==> src/rtl/risc_v_multicycle_controller_pkg.sv <==
// Shared encodings for the multi-cycle RISC-V control path.
// The ALU, operand muxes, result mux and immediate extender of the datapath
// use these same encodings, so they are kept here in one place.
// No ports: package only (state enum, opcode constants, select encodings).
package risc_v_multicycle_controller_pkg;

  typedef enum logic [3:0] {
    S_FETCH   = 4'd0,
    S_DECODE  = 4'd1,
    S_EX_R    = 4'd2,
    S_EX_I    = 4'd3,
    S_ALU_WB  = 4'd4,
    S_MEM_ADR = 4'd5,
    S_MEM_RD  = 4'd6,
    S_MEM_WB  = 4'd7,
    S_MEM_WR  = 4'd8,
    S_BRANCH  = 4'd9,
    S_JAL     = 4'd10,
    S_JALR    = 4'd11,
    S_LINK    = 4'd12,
    S_LUI     = 4'd13
  } state_e;

  localparam logic [6:0] OP_R_ALU  = 7'b0110011;
  localparam logic [6:0] OP_I_ALU  = 7'b0010011;
  localparam logic [6:0] OP_LOAD   = 7'b0000011;
  localparam logic [6:0] OP_STORE  = 7'b0100011;
  localparam logic [6:0] OP_BRANCH = 7'b1100011;
  localparam logic [6:0] OP_JAL    = 7'b1101111;
  localparam logic [6:0] OP_JALR   = 7'b1100111;
  localparam logic [6:0] OP_LUI    = 7'b0110111;

  typedef enum logic [2:0] {
    ALU_ADD  = 3'b000,
    ALU_SUB  = 3'b001,
    ALU_AND  = 3'b010,
    ALU_OR   = 3'b011,
    ALU_SLT  = 3'b100,
    ALU_SLTU = 3'b101,
    ALU_XOR  = 3'b110
  } alu_op_e;

  typedef enum logic [2:0] {
    IMM_I = 3'b000,
    IMM_S = 3'b001,
    IMM_B = 3'b010,
    IMM_J = 3'b011,
    IMM_U = 3'b100
  } imm_e;

  typedef enum logic [1:0] {
    A_PC    = 2'b00,
    A_OLDPC = 2'b01,
    A_REG   = 2'b10,
    A_ZERO  = 2'b11
  } in_a_e;

  typedef enum logic [1:0] {
    B_REG   = 2'b00,
    B_IMM   = 2'b01,
    B_FOUR  = 2'b10,
    B_ZERO  = 2'b11
  } in_b_e;

  typedef enum logic [1:0] {
    RES_ALUOUT    = 2'b00,
    RES_MDR       = 2'b01,
    RES_ALURESULT = 2'b10,
    RES_IMMEXT    = 2'b11
  } res_e;

endpackage

==> src/rtl/risc_v_multicycle_controller_alu_decoder.sv <==
// Combinational funct decode: picks the ALU operation for R/I arithmetic.
// Ports:
//   opcode     in  7  instr[6:0]
//   func3      in  3  instr[14:12]
//   func7      in  1  instr[30]
//   alu_opcode out 3  ALU operation encoding
module risc_v_alu_decoder
  import risc_v_multicycle_controller_pkg::*;
(
  input  logic [6:0] opcode,
  input  logic [2:0] func3,
  input  logic       func7,
  output logic [2:0] alu_opcode
);

  // Func3 to ALU operation; the shift encodings 001/101 map to add.
  always_comb begin
    alu_opcode = ALU_ADD;
    case (func3)
      3'b000: begin
        // Only R-type uses instr[30] to select sub; addi ignores it.
        if ((opcode == OP_R_ALU) && func7) begin
          alu_opcode = ALU_SUB;
        end else begin
          alu_opcode = ALU_ADD;
        end
      end
      3'b111:  alu_opcode = ALU_AND;
      3'b110:  alu_opcode = ALU_OR;
      3'b100:  alu_opcode = ALU_XOR;
      3'b010:  alu_opcode = ALU_SLT;
      3'b011:  alu_opcode = ALU_SLTU;
      default: alu_opcode = ALU_ADD;
    endcase
  end

endmodule

==> src/rtl/risc_v_multicycle_controller.sv <==
// Moore-style control FSM for the multi-cycle RISC-V datapath.
// Ports:
//   clk, rst (sync, active-high)
//   Opcode/Func3/Func7      instruction fields from the IR
//   ZeroFlag/NegFlag        ALU flags, used only for branch resolution
//   PCWrite AdrSlc MemWrite IRWrite RegWrite  datapath enables/selects
//   ResultSlc InputA InputB ImmSlc AluOpcode  datapath mux/ALU controls
module risc_v_multicycle_controller
  import risc_v_multicycle_controller_pkg::*;
(
  input  logic       clk,
  input  logic       rst,
  input  logic [6:0] Opcode,
  input  logic [2:0] Func3,
  input  logic       Func7,
  input  logic       ZeroFlag,
  input  logic       NegFlag,
  output logic       PCWrite,
  output logic       AdrSlc,
  output logic       MemWrite,
  output logic       IRWrite,
  output logic       RegWrite,
  output logic [1:0] ResultSlc,
  output logic [1:0] InputA,
  output logic [1:0] InputB,
  output logic [2:0] ImmSlc,
  output logic [2:0] AluOpcode
);

  state_e     state_r;
  state_e     next_state_s;
  state_e     dec_state_s;
  logic [2:0] funct_alu_s;
  logic       pc_write_s;
  logic       mem_write_s;
  logic       ir_write_s;
  logic       reg_write_s;

  risc_v_alu_decoder u_alu_decoder (
    .opcode     (Opcode),
    .func3      (Func3),
    .func7      (Func7),
    .alu_opcode (funct_alu_s)
  );

  // While reset is high the outputs present FETCH, whatever state is held.
  assign dec_state_s = rst ? S_FETCH : state_r;

  // Writes are suppressed in the reset cycle so an aborted instruction leaves no trace.
  assign PCWrite  = pc_write_s  & ~rst;
  assign MemWrite = mem_write_s & ~rst;
  assign IRWrite  = ir_write_s  & ~rst;
  assign RegWrite = reg_write_s & ~rst;

  // State register with synchronous reset back to FETCH.
  always_ff @(posedge clk) begin
    if (rst) begin
      state_r <= S_FETCH;
    end else begin
      state_r <= next_state_s;
    end
  end

  // Next-state and per-state datapath controls.
  always_comb begin
    next_state_s = S_FETCH;
    pc_write_s   = 1'b0;
    AdrSlc       = 1'b0;
    mem_write_s  = 1'b0;
    ir_write_s   = 1'b0;
    reg_write_s  = 1'b0;
    ResultSlc    = RES_ALUOUT;
    InputA       = A_PC;
    InputB       = B_REG;
    ImmSlc       = IMM_I;
    AluOpcode    = ALU_ADD;
    case (dec_state_s)
      S_FETCH: begin
        ir_write_s   = 1'b1;
        InputA       = A_PC;
        InputB       = B_FOUR;
        ResultSlc    = RES_ALURESULT;
        pc_write_s   = 1'b1;
        next_state_s = S_DECODE;
      end
      S_DECODE: begin
        // Precompute the branch/jal target into ALUOut.
        InputA = A_OLDPC;
        InputB = B_IMM;
        ImmSlc = (Opcode == OP_JAL) ? IMM_J : IMM_B;
        case (Opcode)
          OP_R_ALU:  next_state_s = S_EX_R;
          OP_I_ALU:  next_state_s = S_EX_I;
          OP_LOAD:   next_state_s = S_MEM_ADR;
          OP_STORE:  next_state_s = S_MEM_ADR;
          OP_BRANCH: next_state_s = S_BRANCH;
          OP_JAL:    next_state_s = S_JAL;
          OP_JALR:   next_state_s = S_JALR;
          OP_LUI:    next_state_s = S_LUI;
          default:   next_state_s = S_FETCH;
        endcase
      end
      S_EX_R: begin
        InputA       = A_REG;
        InputB       = B_REG;
        AluOpcode    = funct_alu_s;
        next_state_s = S_ALU_WB;
      end
      S_EX_I: begin
        InputA       = A_REG;
        InputB       = B_IMM;
        AluOpcode    = funct_alu_s;
        next_state_s = S_ALU_WB;
      end
      S_ALU_WB: begin
        reg_write_s  = 1'b1;
        next_state_s = S_FETCH;
      end
      S_MEM_ADR: begin
        InputA       = A_REG;
        InputB       = B_IMM;
        ImmSlc       = (Opcode == OP_STORE) ? IMM_S : IMM_I;
        next_state_s = (Opcode == OP_STORE) ? S_MEM_WR : S_MEM_RD;
      end
      S_MEM_RD: begin
        AdrSlc       = 1'b1;
        next_state_s = S_MEM_WB;
      end
      S_MEM_WB: begin
        ResultSlc    = RES_MDR;
        reg_write_s  = 1'b1;
        next_state_s = S_FETCH;
      end
      S_MEM_WR: begin
        AdrSlc       = 1'b1;
        mem_write_s  = 1'b1;
        next_state_s = S_FETCH;
      end
      S_BRANCH: begin
        // Compare by subtraction; blt/bge take the raw sign without overflow fix-up.
        InputA    = A_REG;
        InputB    = B_REG;
        AluOpcode = ALU_SUB;
        case (Func3)
          3'b000:  pc_write_s = ZeroFlag;
          3'b001:  pc_write_s = ~ZeroFlag;
          3'b100:  pc_write_s = NegFlag;
          3'b101:  pc_write_s = ~NegFlag;
          default: pc_write_s = 1'b0;
        endcase
        next_state_s = S_FETCH;
      end
      S_JAL: begin
        pc_write_s   = 1'b1;
        next_state_s = S_LINK;
      end
      S_JALR: begin
        // PC is redirected here, before rd is written, so rd == rs1 is safe.
        InputA       = A_REG;
        InputB       = B_IMM;
        ResultSlc    = RES_ALURESULT;
        pc_write_s   = 1'b1;
        next_state_s = S_LINK;
      end
      S_LINK: begin
        InputA       = A_OLDPC;
        InputB       = B_FOUR;
        ResultSlc    = RES_ALURESULT;
        reg_write_s  = 1'b1;
        next_state_s = S_FETCH;
      end
      S_LUI: begin
        ImmSlc       = IMM_U;
        ResultSlc    = RES_IMMEXT;
        reg_write_s  = 1'b1;
        next_state_s = S_FETCH;
      end
      default: begin
        next_state_s = S_FETCH;
      end
    endcase
  end

endmodule
==> config.mk <==
export PLATFORM = ihp-sg13g2
export DESIGN_NAME = risc_v_multicycle_controller
export DESIGN_NICKNAME = d
export VERILOG_FILES = /design/src/rtl/risc_v_multicycle_controller_pkg.sv /design/src/rtl/risc_v_multicycle_controller_alu_decoder.sv /design/src/rtl/risc_v_multicycle_controller.sv
export SDC_FILE = /design/constraint.sdc
export NUM_CORES = 1
export LEC_CHECK = 0
export CAP_MARGIN = 5
export CELL_PAD_IN_SITES_DETAIL_PLACEMENT = 0
export CELL_PAD_IN_SITES_GLOBAL_PLACEMENT = 1
export CORE_AREA = 18 18 81 84
export DETAILED_ROUTE_END_ITERATION = 10
export DIE_AREA = 0 0 99 102
export DONT_BUFFER_PORTS = 1
export GPL_ROUTABILITY_DRIVEN = 0
export HOLD_SLACK_MARGIN = 0.15
export PLACE_DENSITY_LB_ADDON = 0.1
export SLEW_MARGIN = 20
export SYNTH_ARGS = -nofsm -noshare
export SYNTH_HDL_FRONTEND = slang
export SYNTH_SLANG_ARGS = --single-unit
==> constraint.sdc <==
create_clock -name clk -period 0.95 [get_ports clk]
set_input_delay 0.0475 -clock clk [delete_from_list [all_inputs] [get_ports clk]]
set_output_delay 0.0475 -clock clk [all_outputs]
set_load 0.005 [all_outputs]
==> flow_summary.toml, run 1 <==
[drt]
ant_nets = 0
dr.first_iter.drc_count = 55
wl_metal3_um = 1350
wl_metal2_um = 2000
routed_wl_um = 3380
wl_per_cell_um = 24.3
first_pass_iters = 4
drc = 0
vias_per_cell = 5.86
metal4_length_um = 26
vias = 814

[critical_path]
critPathMaxStageDelay_ps = 210
worstSetupEndpointType = "primary output"
crit_type = "reg -> out"
cp.buffers_inverters = 3
path_cells = "buf_8, buf_4, inv_2, or4_1, a21oi_2"
rr_startpoint = "state_r[2]"
cp_data_required_time_ps = 900
r2r_cells = 4
worst_path_max_delay_cell = "or4_1"
crit_family = "buffers and inverters"
r2r-end = "state_r[1]"
rrSetupSlack_ps = 80
cp_max_fo = 6
crit_arrival_ps = 850
startpoint_type = "flop"

[logic_synthesis]
syn_area_sq_um = 1250
syn_area_per_cell_sq_um = 11.3
ys_types = 30
yosys.area.top_type = "dfrbpq_1"
synth_top_area_share_pct = 15.7
synthCells = 111
ys_top_cells_by_area = "dfrbpq_1 16%, nor3_1 8.7%, a21oi_1 8.0%"
yosysSeqAreaShare_pct = 15.7
yosysWarnings = 1
synth-seq-cells = 4

[placed_design]
dp_slack_ps = 23.6
dpl.hpwl_um = 2560
portBuffers = 0

[clocking]
clk_pin_slew_worst_paths_ps = 30
htree_levels = 1
cts_made_buffers = 3
cts_sinks = 4
root_buffer = "buf_2"
cts_max_path_buffers = 2
cts_tree = "done"
clock_latency_ps = 130

[cells_and_area]
final_nets = 156
diodes = 0
syn_to_final_growth_pct = 30.0
fill_cells = 279
drive_gt1_share_pct = 23.0
top_regs = "state_r x4"
top_register = "state_r"
largest_reg_flops = 4

[global_route]
grt_pass1_wl_um = 5160
track_usage_pct = 4.56
antenna_found_initial = 0
grt_overflow = 0
grt_pass1_vias = 829
grt_max_degree = 9

[sta]
setup_viol = 0
period_share_pct = 94.7
slew_viol_final = 0
rsz0062_at_grt = "false"
fmax_mhz = 1110
finalHoldViolations = 0
drv_fanout = 0
finalWorstSetupSlack_ps = 50.4
fin_setup_tns_ps = 0
clock_skew_ps = 0.313
worstMarginPinSlew_ps = 202
fin_crit_ps = 900
slew_headroom_pct = 92.0

[power_and_ir_drop]
power_density_nw_per_um2 = 321
p_leak_nw = 152
fin_total_pwr_mw = 0.522
vdd_drop_max_v = 0.00258

[hold_path]
holdCritPathClass = "in -> out"
hold_path_end = "InputB[1]"
hold_path_depth = 1
min_from = "rst"

[floorplanning]
pin_count = 32
start_util_pct = 31.2
rows = 17
fp.dieW_um = 99
core_area_sq_um = 4010
fp.dieArea_sq_um = 10100
die_y_um = 102
taps = 0

[outcome]
status = "complete, no violations"

[job]
drv_cap = 0
==> what timing repair did <==
item | CTS | global route
gates resized for setup | 13 | 18
hold endpoints to repair | 8 | 0
pin swaps | 3 | 12
endpoints found under the setup margin | 9 | 17
hold buffers | 6 | 0
setup buffers | 2 | 5
==> placed cells by master, fill, tap and decap left out, types with 6 or more instances in the layout <==
cell type  synthesis  final
buf_1              2     16
nor2_1            13     11
a21oi_1           11     10
nor3_2             1      7
inv_1              8      7
nor4_1             7      6
nor3_1            12      6
buf_2              4      6
==> per-stage QoR <==
stage	cell area (sq um)	hold WS, ps	util (%)	cells
after CTS	1500	168	37.4	134
final	1630	162	40.5	139
after floorplan	1270	178	-	114
after global placement	1300	137	32.3	123
after detailed placement	1300	133	32.3	123
after global routing	1630	173	40.5	139
==> how the worst max path moves through the flow <==
stage                from           end  slack (ps)  cells after the start
6_report       state_r[0]       PCWrite          50                      5
5_1_grt        state_r[3]  ResultSlc[1]           3                      5
4_1_cts         Opcode[2]  AluOpcode[0]         0.3                      4
3_5_place_dp   state_r[1]    state_r[0]          20                      5
3_3_place_gp   state_r[2]    state_r[1]          40                      4
2_1_floorplan  state_r[2]    state_r[1]          80                      6
==> cells in the mapped netlist <==
| cell type | count |
|---|---|
| a21oi_1 | 11 |
| nand2b_1 | 5 |
| mux2_1 | 2 |
| nor4_1 | 7 |
| nor3_2 | 1 |
| inv_1 | 8 |
| nor2b_1 | 2 |
| o21ai_1 | 3 |
| xor2_1 | 3 |
| tiehi | 1 |
| nand3_1 | 4 |
| nor3_1 | 12 |
| xnor2_1 | 1 |
| buf_8 | 2 |
| a22oi_1 | 2 |
| buf_4 | 1 |
| nand4_1 | 3 |
| or2_1 | 5 |
| nand3b_1 | 1 |
| dfrbpq_1 | 4 |
| and2_1 | 2 |
| nand2_1 | 5 |
| nor4_2 | 1 |
| buf_2 | 4 |
| buf_1 | 2 |
| and4_1 | 2 |
| and3_1 | 1 |
| nor2_1 | 13 |
| or4_1 | 2 |
| a221oi_1 | 1 |
==> logic make-up (layout without fill, tap and decap cells) <==
| logic type | Yosys count | after routing | synth area share [%] |
|---|---|---|---|
| mux | 2 | 2 | 2.90 |
| simple gates | 66 | 66 | 50.7 |
| compound gates | 17 | 17 | 13.1 |
| xor+xnor | 4 | 4 | 4.64 |
| flops | 4 | 4 | 15.7 |
| other cells | 1 | 4 | 0.581 |
| buf+inv | 17 | 42 | 12.5 |
==> power by group <==
group          internal (mW)  switching (mW)  total (mW)
sequential             0.239         0.00503       0.244
combinational         0.0922          0.0856       0.178
clock                 0.0614          0.0387       0.100
total                  0.392           0.129       0.522
==> layer usage <==
layer | vias to the layer above | part of all wire [%] | track usage [%]
Metal1 | 446 | - | -
Metal2 | 364 | 59 | 12.4
Metal3 | 4 | 40 | 6.43
Metal4 | 0 | 0.77 | 0
Metal5 | - | 0 | 0
==> layout make-up <==
cell class / instances / area (sq um) / share of cell area (%)
clock buffer: 3 / 27.2 / 1.67
inverter: 8 / 45.4 / 2.79
multi-input combinational: 89 / 969 / 59.6
sequential: 4 / 203 / 12.5
tie: 4 / 29.0 / 1.79
timing repair buffer: 31 / 352 / 21.7
Note: power is estimated with default switching activity, not from simulation.
==> run 2: changes to the inputs <==
Settings changed: RECOVER_POWER set to 50, TNS_END_PERCENT set to 20.
==> run 2 against run 1 <==
Compared with the run above:
- clock-buffer cell count unchanged
- sequential share of layout area is 0.46 points higher
- sequential power is essentially flat
- clock skew about the same
- core utilization fell by 1.4 points
- combinational power is 10% lower
- largest cell class unchanged
- critical endpoint unchanged
- register-to-register slack about the same
==> flow_summary.toml, run 2 (synthesis results as in run 1) <==
[outcome]
status = "complete, no violations"

[sta]
setup_viol = 0
rsz0062_at_grt = "true"
worstMarginPinSlew_ps = 202
hold_ws_ps = 162
clock_skew_ps = 0.310
finalHoldViolations = 0
drv_fanout = 0
period_share_pct = 95.2
fmax_mhz = 1110
fin_crit_ps = 905
slew_headroom_pct = 92.0
slew_viol_final = 0

[drt]
vias = 802
wl_per_cell_um = 24.5
dr.first_iter.drc_count = 65
vias_per_cell = 5.94
ant_nets = 0
drc = 0
first_pass_iters = 4
routed_wl_um = 3310

[critical_path]
cp_data_required_time_ps = 900
startpoint_type = "flop"
crit_arrival_ps = 860
crit_type = "reg -> out"
cp_max_fo = 6
worstSetupEndpointType = "primary output"
critPathMaxStageDelay_ps = 210
path_cells = "buf_8, buf_2, inv_2, or4_1, a21oi_2"
worst_path_max_delay_cell = "or4_1"

[floorplanning]
fp.dieW_um = 99
fp.dieArea_sq_um = 10100
rows = 17
pin_count = 32
die_y_um = 102
start_util_pct = 31.2
taps = 0
core_area_sq_um = 4010

[cells_and_area]
largest_reg_flops = 4
fin_area_sq_um = 1570
top_regs = "state_r x4"
syn_to_final_growth_pct = 25.4
final_cell_mix = "13 x buf_1, 11 x nor2_1, 10 x a21oi_1"
drive_gt1_share_pct = 22.2
final_nets = 152
diodes = 0
layout.cells.most_common = "buf_1"
top_register = "state_r"

[clocking]
root_buffer = "buf_2"
clock_latency_ps = 130
cts_tree = "done"
htree_levels = 1
clk_pin_slew_worst_paths_ps = 30
cts_max_path_buffers = 2
cts_made_buffers = 3
cts_sinks = 4

[power_and_ir_drop]
vdd_drop_max_v = 0.00224
p_leak_nw = 155
power_density_nw_per_um2 = 322

[global_route]
grt_overflow = 0
grt_pass1_vias = 818
track_usage_pct = 4.42
antenna_found_initial = 0
grt_pass1_wl_um = 5030
grt_max_degree = 9

[placed_design]
place_area_sq_um = 1300
portBuffers = 0
dpl.hpwl_um = 2560

[job]
drv_cap = 0

[hold_path]
holdCritPathClass = "in -> out"
==> run 2: changes by cell type in the layout (fill, tap and decap cells not counted) <==
| cell | delta |
|---|---|
| buf_4 | -1 |
| buf_2 | +1 |
| buf_8 | -1 |
| nor3_1 | +1 |
| buf_1 | -3 |
| nor3_2 | -1 |
==> run 2: worst paths after layout <==
path / startpoint / to / slack [ps] / depth (start not counted)
max reg2reg: state_r[1] / state_r[1] / 70 / 4
min: rst / InputB[1] / 160 / 1
max: state_r[0] / PCWrite / 50 / 5
min reg2reg: state_r[1] / state_r[2] / 360 / 2
==> run 2: final cells by class <==
cell class | instances | area, sq um
Multi-Input combinational cell | 89 | 962
Sequential cell | 4 | 203
Fill cell | 286 | 2440
Tie cell | 4 | 29.0
Clock buffer | 3 | 27.2
Inverter | 8 | 45.4
Timing Repair Buffer | 27 | 301
==> run 2: through the flow <==
step,instances,power (mW),TNS [ps],utilization (%),worst slack (ps)
floorplan,114,0.335,0,-,78.9
global placement,123,0.360,0,32.3,35.4
detailed placement,123,0.359,0,32.3,23.6
CTS,132,0.482,-20.8,36.4,-15.1
global route,135,0.533,-13.9,39.1,-6.36
finish,135,0.505,0,39.1,45.3
==> run 2: metal layers <==
metal	up-vias	track usage (%)	routed length, um
Metal5	-	0	0
Metal4	0	0	3
Metal3	2	6.32	1350
Metal2	362	11.9	1960
Metal1	438	-	-
==> run 2: repair_timing <==
action,CTS,global route
endpoints found under the setup margin,9,16
hold buffers,6,0
setup buffers,0,3
pin swaps,1,8
gates resized for setup,9,19
endpoints found under the hold margin,8,0
==> run 2: power breakdown <==
part / switching, mW / internal, mW
Clock: 0.0388 / 0.0614
Combinational: 0.0826 / 0.0778
Sequential: 0.00520 / 0.239
==> run 2: critical path, delay by kind of cell, from the launching register on <==
family                 cells  cell delay, ps
AOI/OAI and AO/OA          1              80
buffers and inverters      3             230
DFF                        1             200
and+or+nand+nor            1             210
